File: src/rtl/spie_burst_ctrl_if.sv
// rtl/spie_burst_ctrl_if.sv - link between spie_burst_ctrl and the spie_rxtx shift engine
interface spie_burst_ctrl_if;
  logic        cs_n;
  logic        spi_start;
  logic [31:0] spi_data_tx;
  logic        spi_rdy;
  logic [31:0] spi_data_rx;

  modport master (output cs_n, spi_start, spi_data_tx, input spi_rdy, spi_data_rx);
  modport slave  (input cs_n, spi_start, spi_data_tx, output spi_rdy, spi_data_rx);
endinterface

File: src/rtl/spie_burst_ctrl.sv
// rtl/spie_burst_ctrl.sv - burst sequencer feeding spie_rxtx from TX/RX word FIFOs
// Owns chip select timing; one word in flight, RX full stalls the next launch.
module spie_burst_fifo #(
  parameter int DEPTH = 8
) (
  input  logic                   clk,
  input  logic                   rst,
  input  logic                   push,
  input  logic [31:0]            push_data,
  input  logic                   pop,
  output logic [31:0]            head,
  output logic                   full,
  output logic                   empty,
  output logic [$clog2(DEPTH):0] count
);
  localparam int AW = $clog2(DEPTH);
  localparam int CW = AW + 1;

  logic [31:0]   mem [DEPTH];
  logic [AW-1:0] wr_ptr;
  logic [AW-1:0] rd_ptr;
  logic          do_push;
  logic          do_pop;

  assign empty   = (count == '0);
  assign full    = (count == CW'(DEPTH));
  assign head    = mem[rd_ptr];
  assign do_pop  = pop && !empty;
  // a full FIFO still takes a word when its head leaves in the same cycle
  assign do_push = push && (!full || do_pop);

  always_ff @(posedge clk) begin
    if (rst) begin
      wr_ptr <= '0;
      rd_ptr <= '0;
      count  <= '0;
    end else begin
      if (do_push) wr_ptr <= wr_ptr + AW'(1);
      if (do_pop)  rd_ptr <= rd_ptr + AW'(1);
      if (do_push && !do_pop)      count <= count + CW'(1);
      else if (do_pop && !do_push) count <= count - CW'(1);
    end
  end

  always_ff @(posedge clk) begin
    if (do_push) mem[wr_ptr] <= push_data;
  end
endmodule

module spie_burst_ctrl #(
  parameter int TX_DEPTH = 8,
  parameter int RX_DEPTH = 8,
  parameter int CS_SETUP = 2,
  parameter int CS_HOLD  = 2
) (
  input  logic                      clk,
  input  logic                      rst,
  input  logic                      wr_en,
  input  logic [31:0]               wr_data,
  input  logic                      rd_en,
  output logic [31:0]               rd_data,
  input  logic                      cs_req,
  input  logic                      rx_discard,
  output logic                      tx_full,
  output logic                      rx_empty,
  output logic [$clog2(TX_DEPTH):0] tx_count,
  output logic [$clog2(RX_DEPTH):0] rx_count,
  output logic                      busy,
  spie_burst_ctrl_if.master         spi
);
  localparam int CNT_MAX = (CS_SETUP > CS_HOLD) ? CS_SETUP : CS_HOLD;
  localparam int CNT_W   = $clog2(CNT_MAX + 1);

  typedef enum logic [2:0] {IDLE, SETUP, ACTIVE, ARM, WAIT, HOLD} state_t;

  state_t           state, state_next;
  logic [CNT_W-1:0] cnt, cnt_next;
  logic [31:0]      tx_head;
  logic             tx_empty;
  logic             rx_full;
  logic             launch;
  logic             tx_pop;
  logic             rx_push;
  logic             start_next;
  logic             cs_n_next;
  logic [31:0]      data_tx_next;

  spie_burst_fifo #(.DEPTH(TX_DEPTH)) u_tx (
    .clk(clk), .rst(rst), .push(wr_en), .push_data(wr_data), .pop(tx_pop),
    .head(tx_head), .full(tx_full), .empty(tx_empty), .count(tx_count)
  );

  spie_burst_fifo #(.DEPTH(RX_DEPTH)) u_rx (
    .clk(clk), .rst(rst), .push(rx_push), .push_data(spi.spi_data_rx), .pop(rd_en),
    .head(rd_data), .full(rx_full), .empty(rx_empty), .count(rx_count)
  );

  // launching only with RX room is what keeps the RX FIFO from overflowing
  assign launch = (state == ACTIVE) && cs_req && !tx_empty && (rx_discard || !rx_full);
  assign busy   = (state != IDLE);

  always_ff @(posedge clk) begin
    if (rst) begin
      state           <= IDLE;
      cnt             <= '0;
      spi.cs_n        <= 1'b1;
      spi.spi_start   <= 1'b0;
      spi.spi_data_tx <= '0;
    end else begin
      state           <= state_next;
      cnt             <= cnt_next;
      spi.cs_n        <= cs_n_next;
      spi.spi_start   <= start_next;
      spi.spi_data_tx <= data_tx_next;
    end
  end

  always_comb begin
    state_next = state;
    cnt_next   = cnt;
    case (state)
      IDLE: begin
        if (cs_req) begin
          state_next = SETUP;
          cnt_next   = CNT_W'(CS_SETUP - 1);
        end
      end
      SETUP: begin
        if (!cs_req) begin
          state_next = HOLD;
          cnt_next   = CNT_W'(CS_HOLD - 1);
        end else if (cnt == '0) begin
          state_next = ACTIVE;
        end else begin
          cnt_next = cnt - CNT_W'(1);
        end
      end
      ACTIVE: begin
        if (!cs_req) begin
          state_next = HOLD;
          cnt_next   = CNT_W'(CS_HOLD - 1);
        end else if (launch) begin
          state_next = ARM;
        end
      end
      // rdy is still high from the previous word here, so it is not looked at
      ARM:  state_next = WAIT;
      WAIT: if (spi.spi_rdy) state_next = ACTIVE;
      HOLD: begin
        if (cnt == '0) state_next = IDLE;
        else           cnt_next   = cnt - CNT_W'(1);
      end
      default: state_next = IDLE;
    endcase
  end

  always_comb begin
    tx_pop       = launch;
    rx_push      = (state == WAIT) && spi.spi_rdy && !rx_discard;
    start_next   = launch;
    data_tx_next = launch ? tx_head : spi.spi_data_tx;
    cs_n_next    = (state_next == IDLE);
  end
endmodule

File: src/flat_wrapper.sv
// flat-port wrapper written by rule: the top's interface ports become plain ports
module spie_burst_ctrl_flat 
#(
  parameter int TX_DEPTH = 8,
  parameter int RX_DEPTH = 8,
  parameter int CS_SETUP = 2,
  parameter int CS_HOLD  = 2
)
  (clk, rst, wr_en, wr_data, rd_en, rd_data, cs_req, rx_discard, tx_full, rx_empty, tx_count, rx_count, busy, spi_cs_n, spi_spi_start, spi_spi_data_tx, spi_spi_rdy, spi_spi_data_rx);
  spie_burst_ctrl_if spi_i ();
  input  logic clk;
  input  logic rst;
  input  logic wr_en;
  input  logic [31:0] wr_data;
  input  logic rd_en;
  output logic [31:0] rd_data;
  input  logic cs_req;
  input  logic rx_discard;
  output logic tx_full;
  output logic rx_empty;
  output logic [$clog2(TX_DEPTH):0] tx_count;
  output logic [$clog2(RX_DEPTH):0] rx_count;
  output logic busy;
  output wire logic [$bits(spi_i.cs_n)-1:0] spi_cs_n;
  output wire logic [$bits(spi_i.spi_start)-1:0] spi_spi_start;
  output wire logic [$bits(spi_i.spi_data_tx)-1:0] spi_spi_data_tx;
  input wire logic [$bits(spi_i.spi_rdy)-1:0] spi_spi_rdy;
  input wire logic [$bits(spi_i.spi_data_rx)-1:0] spi_spi_data_rx;
  assign spi_cs_n = spi_i.cs_n;
  assign spi_spi_start = spi_i.spi_start;
  assign spi_spi_data_tx = spi_i.spi_data_tx;
  assign spi_i.spi_rdy = spi_spi_rdy;
  assign spi_i.spi_data_rx = spi_spi_data_rx;
  spie_burst_ctrl #(.TX_DEPTH(TX_DEPTH), .RX_DEPTH(RX_DEPTH), .CS_SETUP(CS_SETUP), .CS_HOLD(CS_HOLD)) u_core (.clk(clk), .rst(rst), .wr_en(wr_en), .wr_data(wr_data), .rd_en(rd_en), .rd_data(rd_data), .cs_req(cs_req), .rx_discard(rx_discard), .tx_full(tx_full), .rx_empty(rx_empty), .tx_count(tx_count), .rx_count(rx_count), .busy(busy), .spi(spi_i));
endmodule
File: config.mk
export PLATFORM = asap7
export DESIGN_NAME = spie_burst_ctrl_flat
export DESIGN_NICKNAME = d
export VERILOG_FILES = /design/src/rtl/spie_burst_ctrl_if.sv /design/src/rtl/spie_burst_ctrl.sv /design/src/flat_wrapper.sv
export SDC_FILE = /design/constraint.sdc
export NUM_CORES = 1
export LEC_CHECK = 0
export ABC_AREA = 1
export BUFFER_PORTS_ARGS = -buffer_cell BUFx2_ASAP7_75t_R
export CORE_MARGIN = 3
export CORE_UTILIZATION = 50
export CORNER = BC
export CTS_CLUSTER_DIAMETER = 20
export CTS_CLUSTER_SIZE = 24
export DETAILED_ROUTE_END_ITERATION = 10
export HOLD_SLACK_MARGIN = 5.0
export PLACE_DENSITY = 0.74
export SLEW_MARGIN = 20
export SYNTH_ARGS = -nofsm -noshare
export SYNTH_HDL_FRONTEND = slang
export SYNTH_SLANG_ARGS = --single-unit
File: constraint.sdc
# times in ps, capacitances in fF
create_clock -name clk -period 280 [get_ports clk]
set_clock_uncertainty 10 [all_clocks]
set_input_delay 42 -clock clk [delete_from_list [all_inputs] [get_ports clk]]
set_output_delay 42 -clock clk [all_outputs]
set_load 3 [all_outputs]
# Yosys cells after proc, flatten, opt, wreduce, memory -nomap -nowiden
# Memory sizes are Yosys's and may differ from the RTL's. A register that Yosys moved wholly into a read port is not among the register bits.
# Cells that the tools add are included.
word_totals:
  regBits: 27
  ram_bits: 512
  input_bits: 71
  output_inout_bits: 77
  wordCells: 88
  n_memories: 2
mem_list:
  columns: ["name", "depth", "width", "read_ports", "rd_clocked_by_memory_dff", "write_ports", "line", "rtl"]
  rows:
  - ["u_core.u_rx.mem", 8, 32, 1, 1, 1, "spie_burst_ctrl.sv:19", "logic [31:0] mem [DEPTH];"]
  - ["u_core.u_tx.mem", 8, 32, 1, 1, 1, "spie_burst_ctrl.sv:19", null]
op_classes:
  n_addsub: 9
  n_eq_ne: 9
  n_mux: 23
  reduce_logical: 35
op_table:
  columns: ["cell", "n"]
  rows:
  - ["two-way mux 3 bit", 9]
  - ["one-hot mux 3 bit (6 select lines)", 1]
  - ["two-way mux 4 bit", 4]
  - ["logical AND 1 bit", 13]
  - ["adder 3 x 1 -> 3 bit (second input constant)", 4]
  - ["logical NOT 1 bit", 9]
  - ["adder 4 x 1 -> 4 bit (second input constant)", 2]
  - ["== test 4 bit (second input constant)", 2]
  - ["logical NOT 4 bit", 2]
  - ["two-way mux 2 bit", 4]
  - ["one-hot mux 2 bit (4 select lines)", 1]
  - ["subtractor 4 x 1 -> 4 bit (second input constant)", 2]
  - ["== test 3 x 2 -> 1 bit (second input constant)", 2]
  - ["== test 3 bit (second input constant)", 2]
  - ["logical NOT 3 bit", 2]
  - ["two-way mux 1 bit", 4]
  - ["inequality test 2 bit (second input constant)", 2]
  - ["nonzero test 2 bit", 2]
  - ["nonzero test 4 bit", 1]
  - ["== test 3 x 1 -> 1 bit (second input constant)", 1]
  - ["logical OR 1 bit", 3]
  - ["AND reduction 3 bit", 1]
  - ["nonzero test 3 bit", 1]
  - ["logical NOT 2 bit", 1]
  - ["subtractor 2 x 1 -> 2 bit (second input constant)", 1]

# Logic depth before layout (Yosys ltp)
# Gate-level depths: netlist (run 1).
logic_depth:
  word_depth: 11
  mapped_depth: 13
  mapped_depth_nobuf: 13

# Cells and area by module
# A second synthesis (run 1) with hierarchy kept.
unflattened:
  hier_cells: 3047
  area_unflattened_um2: 394.389
by_module_without_submodules:
  columns: ["mod", "n_inst", "cells_per_inst", "area_each_um2", "seq_area_each_um2"]
  rows:
  - ["spie_burst_fifo", 2, 1421, 183.795, 78.440]
  - ["spie_burst_ctrl", 1, 205, 26.798, 11.372]

# Worst setup path after synthesis (run 1)
# Ideal clock, no wire load.
synth_path:
  kind: "register -> register"
  startpoint: "register u_core.u_rx.count[1]"
  endpoint: "register u_core.u_rx.count[3]"
  setup_ps: 15.4
  arrival_ps: 260.7
  required_time_ps: 254.6
  path_slack_ps: -6.1
  stages_incl_launch_ff: 14
  path_buffers: 0
  synth_period_minus_slack_ps: 286.1
  path_cell_list: "DFFHQNx1 > AND2x2 > NAND2x1 > NOR2x1 > NOR2x1 > INVx1 > NAND3x1 > FAx1 > INVx1 > FAx1 > OA21x2 > AOI21x1 > AND2x2 > NOR2x1"
synth_between:
  elab_chain_len: 8
  elab_cells_between_ends: 16
  classes_between: "add/sub (2); eq/ne (1); mux (2); reduce/logical (11)"
synth_lines:
  columns: ["item", "line", "rtl"]
  rows:
  - ["start, declared", "spie_burst_ctrl.sv:14", "output logic [$clog2(DEPTH):0] count"]
  - ["start signal, assigned", "spie_burst_ctrl.sv:40", "if (do_push && !do_pop) count <= count + CW'(1);"]
  - ["start signal, assigned", "spie_burst_ctrl.sv:41", "else if (do_pop && !do_push) count <= count - CW'(1);"]
  - ["logical NOT 4 bit *", "spie_burst_ctrl.sv:25", "assign empty = (count == '0);"]
  - ["net rx_empty", "flat_wrapper.sv:20", "output logic rx_empty;"]
  - ["logical NOT 1 bit *", "spie_burst_ctrl.sv:28", "assign do_pop = pop && !empty;"]
  - ["logical AND 1 bit *", "spie_burst_ctrl.sv:28", null]
  - ["logical OR 1 bit", "spie_burst_ctrl.sv:30", "assign do_push = push && (!full || do_pop);"]
  - ["logical AND 1 bit", "spie_burst_ctrl.sv:30", null]
  - ["logical NOT 1 bit", "spie_burst_ctrl.sv:41", null]
  - ["logical AND 1 bit", "spie_burst_ctrl.sv:41", null]
  - ["nonzero test 2 bit (no source line)", null, null]
# Mark *: on every way through the listed nets, which the timed path passes. The rest lies on a longest branch. The select of a mux whose other input is x is not followed.
# A chain may end at the register's enable or synchronous reset.

==> metrics.md, run 1 <==
| Metric | Value |
|---|---|
| Outcome | finished, violations left |
| Failing checks | negative setup slack |
| Most used cell, CP | AO21x1 |
| Die area | 1130 um^2 |
| Worst setup SP type | flip-flop |
| Gp weighted congestion | 0.564 |
| Final Max Tran Viols | 0 |
| Clock power frac | 19.2% |
| Total grt overflow | 0 |
| CP required | 228 ps |
| Min-delay worst type | in2reg |
| Final Net Count | 3,324 |
| Routed wl M3 | 4.44 mm |
| Area grow syn2layout | 11.8% |
| Area leader, netlist | DFFHQNx1 |
| Flop pwr share | 44.7% |
| # diodes | 0 |
| FF/Latch Area | 167 um^2 |
| Yosys cell types | 29 |
| Maxcap violations | 0 |
| Main area contributors after synthesis | DFFHQNx1 (44%), AO21x1 (15%), NAND2x1 (11%) |
| Fin Setup TNS | -772 ps |
| Worst skew pair latency | 76 ps |
| Worst Max-Slew Pin Slew | 133 ps |
| FILL cells | 3,560 |
| Post-synth top cells | AO21x1 (647), DFFHQNx1 (574), NAND2x1 (471), OA21x2 (365), OAI21x1 (232) |
| Number of global-route vias before repair | 25,100 |
| Reg clk slew, reported paths | 14 ps |
| Reg-to-reg startpoint | u_core.state[0] |
| Post-DP HPWL | 5.49 mm |
| Pint | 6.74 mW |
| Slowest CP cell | DFFHQNx2 |
| Clk root buf | BUFx8 |
| Fraction of layout cells with a size suffix above 1 | 30.1% |
| DRT antenna net count | 0 |
| Final period utilization | 110% |
| WS Path Type | reg2out |
| WHS Path Cells | 5 |
| P_sw | 2.96 mW |
| R2r setup slk | 2 ps |
| # DRC | 0 |
| Post-synthesis compound-gate area fraction | 35.0% |
| Largest net degree at the start of global routing | 45 |
| Depth of the most critical reg-to-reg path | 10 |
| Slew margin rel. | 58.4% |
| Leakage | 288 nW |
| CTS H-tree depth | 1 |
| Buf/Inv on CP | 3 |
| Worst slack, placed | 12.2 ps |
| Drt first pass iters | 4 |
| Xor and xnor area share after synthesis | 0.0421% |
| Chip Height | 33.6 um |
| Sink Count | 574 |
| Hold path start | rd_en |
| Post-route setup slack | -28.2 ps |
| Worst path max stage delay | 55 ps |
| DR vias/cell | 7.69 |
| Combinational Power Share | 36.1% |
| Post-Syn Area | 381 um^2 |
| Detailed router's first-iteration violation count | 531 |
| Critical R2R Capture | u_core.u_rx.mem[5][15] |
| Seq/Total Area, Yosys | 43.9% |
| I/O Buffers | 147 |
| Clock buffer depth | 3 |
| Net Sw Frac | 30.5% |
| CTS tree | built |
| Crit end category | output port |
| Max FO, Critical Path | 14 |
| Core Area | 751 um^2 |
| PD cells | 22,800 nW/um^2 |
| Final min period | 308 ps |
| Cell Chain, Critical Path | INVx5 > BUFx12f > AO21x1 > AO21x1 > AO21x1 > NAND2x1 > BUFx3 |
| TritonCTS buffer count | 27 |
| Top Ports | 148 |
| Fmax | 3240 MHz |
| Starting Density | 50.8% |
| Final Hold Fails | 0 |
| Die Width | 33.6 um |
| Final wirelength | 8.65 mm |
| Largest family of logic cells by synthesized area | compound AO/OA/AOI/OAI gates |
| #FFs+latches synth | 574 |
| Crit path DAT | 256 ps |
| Synthesized instance count | 2,908 |
| Unrepaired setup endpoints after global routing | true |
| Worst VDD drop | 8.82 mV |
| Post-synth top flop | DFFHQNx1 |
| DR WL M4 | 812 um |
| M2 wire length | 3.13 mm |
| Top delay family on crit path | flip-flops |
| Syn Nets | 2,982 |
| Final setup viols | 32 |
| Total GRT Usage | 8.93% |
| Via Count | 26,900 |
| Fraction of the mapped netlist area in adder cells | 0.161% |
| Cell with the most instances after synthesis | AO21x1 |
| Num rows | 101 |
| Top-area cell type share of the netlist area | 43.9% |
| Multi-input gate area | 187 um^2 |
| First-pass GRT wire length | 13.3 mm |
| YS warnings | 1 |
| DR WL/cell | 2.47 um |
| Simple-gate share of the synthesized area | 13.8% |
| Async SR Flop Fraction | 0% |
| Post-synthesis area per instance | 0.131 um^2 |
| Fin util | 56.8% |
[layout make-up]
cell class,count,area share [%]
Tap cell,253,1.73
Inverter,172,1.83
Clock buffer,29,1.97
Multi-Input combinational cell,1940,43.9
Timing Repair inverter,1,0.0274
Sequential cell,574,39.3
Timing Repair Buffer,534,11.2
[sequential cells by signal (all words and copies together) (netlist names), named ones only]
register	flops
u_core.u_rx.wr_ptr	3
u_core.spi.cs_n	1
u_core.state	3
u_core.u_tx.rd_ptr	3
u_core.u_rx.rd_ptr	3
u_core.u_rx.count	4
u_core.u_tx.wr_ptr	3
u_core.spi.spi_start	1
u_core.u_tx.mem	256
u_core.cnt	2
u_core.u_rx.mem	256
u_core.spi.spi_data_tx	32
u_core.u_tx.count	4
[logic make-up after synthesis]
| kind of cell | after synthesis |
|---|---|
| buffers and inverters | 394 |
| xor gates and xnor gates | 1 |
| adders and majority gates | 3 |
| and+or+nand+nor | 585 |
| AOI/OAI and AO/OA | 1351 |
| DFF | 574 |
[repair_timing]
item,in CTS,in global routing
cloned,15,7
resized for setup,90,29
hold buffers,253,1
hold endpoints to repair,520,2
setup endpoints to repair,32,58
pin swaps,31,18
setup buffers,3,6
[per-stage QoR]
step	cells	cell area [um^2]	power (mW)	hold slack, ps
2_1_floorplan	2908	381	7.01	31.6
3_3_place_gp	3189	392	7.45	32.3
3_5_place_dp	3189	392	7.49	32.6
4_1_cts	3489	424	9.66	5.02
5_1_grt	3503	426	9.96	6.13
6_report	3503	426	9.70	10.4
[metal layers]
layer	part of all wire, %	global-route usage (%)	vias to the layer above
M6	0	0	0
M5	2.9	1.60	0
M3	51	19.6	1543
M1	-	-	10400
M2	36	20.0	14800
M7	0	0	-
M4	9.4	1.63	194
[how the worst max path moves through the flow]
stage	depth (start not counted)	end	from
after floorplan	13	u_core.u_rx.count[3]	u_core.u_rx.count[1]
after global placement	10	u_core.u_tx.mem[2][19]	cs_req
after detailed placement	11	u_core.u_rx.count[3]	u_core.state[0]
after CTS	8	rd_data[5]	flip-flop
after global routing	7	rd_data[14]	flip-flop
final	7	rd_data[24]	flip-flop
[power groups by stage]
stage                     combinational, mW  sequential, mW  clock (mW)
after global placement                 3.01            4.44           0
after CTS                              3.45            4.34        1.87
after global routing                   3.65            4.36        1.95
final                                  3.50            4.34        1.86
after detailed placement               3.05            4.44           0
after floorplan                        2.60            4.41           0
[cell usage in the layout, fill, tap and decap left out, types with 24 or more instances in the layout]
cell / netlist / routed
AO21x1: 647 / 647
AOI21x1: 105 / 105
BUFx16f: 0 / 24
BUFx2: 150 / 371
BUFx3: 39 / 85
BUFx6f: 29 / 54
DFFHQNx1: 574 / 571
INVx1: 165 / 163
NAND2x1: 471 / 469
NOR2x1: 53 / 51
OA21x2: 365 / 365
OAI21x1: 232 / 232
[worst min-delay path, cell delays in order]
cell and delay (ps):
BUFx2 11, INVx1 9, OR4x1 21, AOI21x1 8, OA21x2 13
Power figures use the tool's default switching activity.
==> inputs of run 2 (changes only) <==
--- a/config.mk
+++ b/config.mk
@@ -7,6 +7,7 @@
 export LEC_CHECK = 0
 export ABC_AREA = 1
 export BUFFER_PORTS_ARGS = -buffer_cell BUFx2_ASAP7_75t_R
+export CORE_ASPECT_RATIO = 2
 export CORE_MARGIN = 3
 export CORE_UTILIZATION = 50
 export CORNER = BC
==> run 2 against run 1 <==
  * The run still ends with negative setup slack unresolved
  * Via count fell by 1.2%
  * Die area grew 1.8%
  * Global-route usage fell by 0.067 points
  * Clock power hardly changed
  * Combinational power down 1%
  * Non-clock buffer count increased by 4
  * Worst hold slack got worse by 1.5 ps
  * Utilization shrank 0.27 points
  * Sequential power about the same
  * Critical path depth stayed put
  * First-iteration DRC count shrank 20%
  * Critical path type unchanged
==> metrics.md, run 2 (same netlist as run 1, synthesis figures left out) <==
| Metric | Value |
|---|---|
| Core Area | 753 um^2 |
| Worst skew pair latency | 79 ps |
| Chip Height | 45.1 um |
| Die Width | 25.5 um |
| Gp weighted congestion | 0.578 |
| Crit path DAT | 266 ps |
| Leakage | 283 nW |
| M2 wire length | 2.93 mm |
| Final period utilization | 114% |
| Unrepaired setup endpoints after global routing | true |
| Worst setup SP type | flip-flop |
| Post-placement cell count | 3,234 |
| Final Non-Filler Cells | 3,540 |
| Final Max Tran Viols | 0 |
| Top Ports | 148 |
| DRT antenna net count | 0 |
| Slew margin rel. | 58.3% |
| I/O Buffers | 147 |
| DR WL M4 | 761 um |
| WS Path Type | reg2out |
| Pwr Total | 9.65 mW |
| Num rows | 143 |
| Clk root buf | BUFx8 |
| Worst slack, placed | 1.15 ps |
| Number of global-route vias before repair | 25,100 |
| Biggest regs | u_core.u_rx.mem (256), u_core.u_tx.mem (256), u_core.spi.spi_data_tx (32) |
| Most frequent cells in the layout | AO21x1 (647), DFFHQNx1 (570), NAND2x1 (469) |
| # DRC | 0 |
| Starting Density | 50.7% |
| Routed wl M3 | 4.94 mm |
| Largest net degree at the start of global routing | 44 |
| Fmax | 3140 MHz |
| Final wirelength | 8.83 mm |
| FILL cells | 3,680 |
| Total GRT Usage | 8.86% |
| Maxcap violations | 0 |
| Via Count | 26,600 |
| CTS H-tree depth | 1 |
| DR WL/cell | 2.49 um |
| Final Net Count | 3,328 |
| Worst VDD drop | 9.60 mV |
| Detailed router's first-iteration violation count | 426 |
| Fin Setup TNS | -990 ps |
| Final setup viols | 32 |
| Reg clk slew, reported paths | 15 ps |
| Die area | 1150 um^2 |
| Min-delay worst type | in2reg |
| First-pass GRT wire length | 13.5 mm |
| Outcome | finished, violations left |
| TritonCTS buffer count | 27 |
| Crit end category | output port |
| CTS tree | built |
| Worst Max-Slew Pin Slew | 133 ps |
| Failing checks | negative setup slack |
| PD cells | 22,700 nW/um^2 |
| # diodes | 0 |
| Most common cell after layout, fill and taps aside | AO21x1 |
| DR vias/cell | 7.52 |
| Max FO, Critical Path | 43 |
| Final Hold Fails | 0 |
| Area grow syn2layout | 11.5% |
| Sink Count | 574 |
| CP required | 228 ps |
| Fraction of layout cells with a size suffix above 1 | 30.2% |
| Clock buffer depth | 3 |
| Post-route setup slack | -38.0 ps |
| Total grt overflow | 0 |
| Post-DP HPWL | 5.85 mm |
| Drt first pass iters | 5 |
| Final min period | 318 ps |
## run 2: changes by cell type in the layout (fill, tap and decap cells not counted), sizes merged
cell and change:
BUF +4
## run 2: critical path, cell delays in order (launching register included)
cell and delay (ps):
DFFHQNx1 48, INVx2 12, BUFx12f 18, AO21x1 26
AO21x1 16, AO21x1 17, NAND2x1 11, BUFx3 16
## run 2: path summary, 6_finish.rpt
kind | start | end | depth (start not counted) | slack [ps]
worst min register to register | u_core.u_tx.mem[5][27] | u_core.u_tx.mem[5][27] | 2 | 33
worst max register to register | u_core.state[1] | u_core.u_rx.mem[3][8] | 10 | 6
worst max-delay path | flip-flop | rd_data[16] | 7 | -38
worst min-delay path | wr_en | u_core.u_tx.wr_ptr[0] | 5 | 9
## run 2: what timing repair did
action / CTS / global route
endpoints found under the setup margin: 32 / 121
resized for setup: 43 / 31
hold buffers: 252 / 0
gates cloned: 9 / 7
hold endpoints to repair: 526 / 0
setup buffers: 5 / 4
pin swaps: 3 / 10
## run 2: metal layers
| layer | up-vias | track usage [%] |
|---|---|---|
| M7 | - | 0 |
| M6 | 0 | 0 |
| M5 | 2 | 1.49 |
| M4 | 128 | 1.57 |
| M3 | 1304 | 21.2 |
| M2 | 14800 | 17.9 |
| M1 | 10400 | - |
## run 2: through the flow
step	cell area [um^2]	util, %	hold slack (ps)
global route	425	56.5	5.98
finish	425	56.5	8.97
CTS	423	56.2	5.38
floorplan	381	-	31.6
global placement	394	52.3	32.3
detailed placement	394	52.3	32.6
## run 2: power breakdown
group          switching, mW  internal, mW  leakage, nW
sequential             0.312          4.02         80.3
clock                   1.01         0.853         8.42
combinational           1.61          1.85          194
total                   2.93          6.73          283
## run 2: final cells by class
type / count / area (um^2) / area share [%]
well taps: 286 / 8.34 / 1.96
inverters: 172 / 7.70 / 1.81
repair buffers: 538 / 45.9 / 10.8
multi-input cells: 1940 / 187 / 44.1
flip-flops and latches: 574 / 167 / 39.4
clock buffers: 29 / 8.41 / 1.98
repair inverters: 1 / 0.0729 / 0.0171
==> inputs of run 3 (changes only) <==
==> constraint.sdc (replaced) <==
# times in ps, capacitances in fF
create_clock -name clk -period 265 [get_ports clk]
set_clock_uncertainty 10 [all_clocks]
set_input_delay 39.75 -clock clk [delete_from_list [all_inputs] [get_ports clk]]
set_output_delay 39.75 -clock clk [all_outputs]
set_load 3 [all_outputs]
==> run 3 against run 2 <==
  * The run still ends with negative setup slack unresolved
  * Sequential power increased by 5.8%
  * Worst setup slack lost 13 ps
  * Cell count up 1.6%
  * Clock-buffer cell count up 1
  * Routed wire length is 4.0% higher
  * Utilization is 1.3 points higher
  * Critical path type unchanged
  * Critical endpoint is now rd_data[5]
  * Largest power group unchanged
==> metrics.md, run 3 (same netlist as run 1, synthesis figures left out) <==
| Metric | Value |
|---|---|
| # diodes | 0 |
| Final hold slack | 9.27 ps |
| Biggest regs | u_core.u_rx.mem (256), u_core.u_tx.mem (256), u_core.spi.spi_data_tx (32) |
| Max FO, Critical Path | 10 |
| Clock buffer depth | 3 |
| CP required | 215 ps |
| Num rows | 143 |
| Cell area after layout | 435 um^2 |
| # DRC | 0 |
| Fin util | 57.8% |
| Largest net degree at the start of global routing | 39 |
| Fraction of layout cells with a size suffix above 1 | 31.6% |
| Drt first pass iters | 4 |
| Fin Setup TNS | -1463 ps |
| I/O Buffers | 147 |
| Final Hold Fails | 0 |
| Post-placement cell count | 3,249 |
| Top Ports | 148 |
| Final wirelength | 9.18 mm |
| First-pass GRT wire length | 13.8 mm |
| Most common cell after layout, fill and taps aside | AO21x1 |
| Worst Max-Slew Pin Slew | 148 ps |
| FILL cells | 3,638 |
| Final min period | 316 ps |
| Leakage | 299 nW |
| Number of global-route vias before repair | 25,600 |
| Crit end category | output port |
| PD cells | 23,800 nW/um^2 |
| Worst VDD drop | 9.28 mV |
| Failing checks | negative setup slack |
| Worst setup SP type | flip-flop |
| Clk root buf | BUFx8 |
| DRT antenna net count | 0 |
| Post-route setup slack | -50.7 ps |
| Area grow syn2layout | 14.0% |
| Most frequent cells in the layout | AO21x1 (647), DFFHQNx1 (570), NAND2x1 (467) |
| CTS tree | built |
| Starting Density | 50.7% |
| Worst slack, placed | 5.76 ps |
| Post-DP HPWL | 5.98 mm |
| Gp weighted congestion | 0.576 |
| Dpl cell area | 396 um^2 |
| Pwr Total | 10.4 mW |
| Final setup viols | 32 |
| DR WL/cell | 2.55 um |
| Reg clk slew, reported paths | 16 ps |
| Final Max Tran Viols | 0 |
| Slew margin rel. | 53.7% |
| Chip Height | 45.1 um |
| Worst skew pair latency | 78 ps |
| Final Net Count | 3,385 |
| Final Non-Filler Cells | 3,598 |
| Via Count | 27,500 |
| Total grt overflow | 0 |
| Die area | 1150 um^2 |
| Sink Count | 574 |
| Unrepaired setup endpoints after global routing | true |
| WS Path Type | reg2out |
| Fmax | 3170 MHz |
| Final period utilization | 119% |
| Crit path DAT | 266 ps |
| Core Area | 753 um^2 |
| Min-delay worst type | in2reg |
| Total GRT Usage | 9.12% |
| Outcome | finished, violations left |
| Detailed router's first-iteration violation count | 382 |
| Die Width | 25.5 um |
| TritonCTS buffer count | 27 |
| Maxcap violations | 0 |
| CTS H-tree depth | 1 |
| DR vias/cell | 7.63 |
[run 3: final timing paths]
kind / cells past startpoint / endpoint / slack (ps) / start
setup / recovery: 7 / rd_data[5] / -51 / flip-flop
hold reg to reg: 2 / u_core.u_tx.mem[0][2] / 33 / u_core.u_tx.mem[0][2]
setup reg to reg: 10 / u_core.u_tx.mem[7][18] / 3 / u_core.u_rx.count[2]
hold / removal: 5 / u_core.u_tx.mem[2][6] / 9 / wr_data[6]
[run 3: routing by layer]
metal / part of all wire, % / global-route usage (%) / vias to the layer above / wire [um]
M7: 0 / 0 / - / 0
M6: 0.022 / 0 / 0 / 2
M5: 2.2 / 1.53 / 4 / 204
M4: 9.8 / 2.03 / 146 / 900
M3: 56 / 21.8 / 1543 / 5160
M2: 32 / 18.0 / 15200 / 2910
M1: - / - / 10500 / -
[run 3: worst max-delay path: stages (launching register included)]
cell and delay (ps):
DFFHQNx2 49, BUFx6f 21, BUFx12f 21, AO21x1 19, AO21x1 16, AO21x1 18, NAND2x1 13, BUFx3 16
[run 3: power by group]
| group | switching (mW) | internal (mW) |
|---|---|---|
| registers | 0.329 | 4.25 |
| logic | 1.75 | 2.07 |
| clock network | 1.06 | 0.906 |
[run 3: repair_timing]
action | in CTS | in global routing
pin swaps | 31 | 29
gates cloned | 15 | 12
resized for setup | 101 | 41
hold buffers | 261 | 3
setup endpoints to repair | 44 | 110
setup buffers | 16 | 14
endpoints found under the hold margin | 531 | 3
[run 3: cell type report]
cell class | instances | area (um^2) | share of cell area [%]
repair buffers | 594 | 55.0 | 12.6
clock buffers | 30 | 8.49 | 1.95
repair inverters | 2 | 0.204 | 0.0470
multi-input cells | 1940 | 187 | 43.1
inverters | 172 | 7.86 | 1.81
flip-flops and latches | 574 | 167 | 38.5
well taps | 286 | 8.34 | 1.92
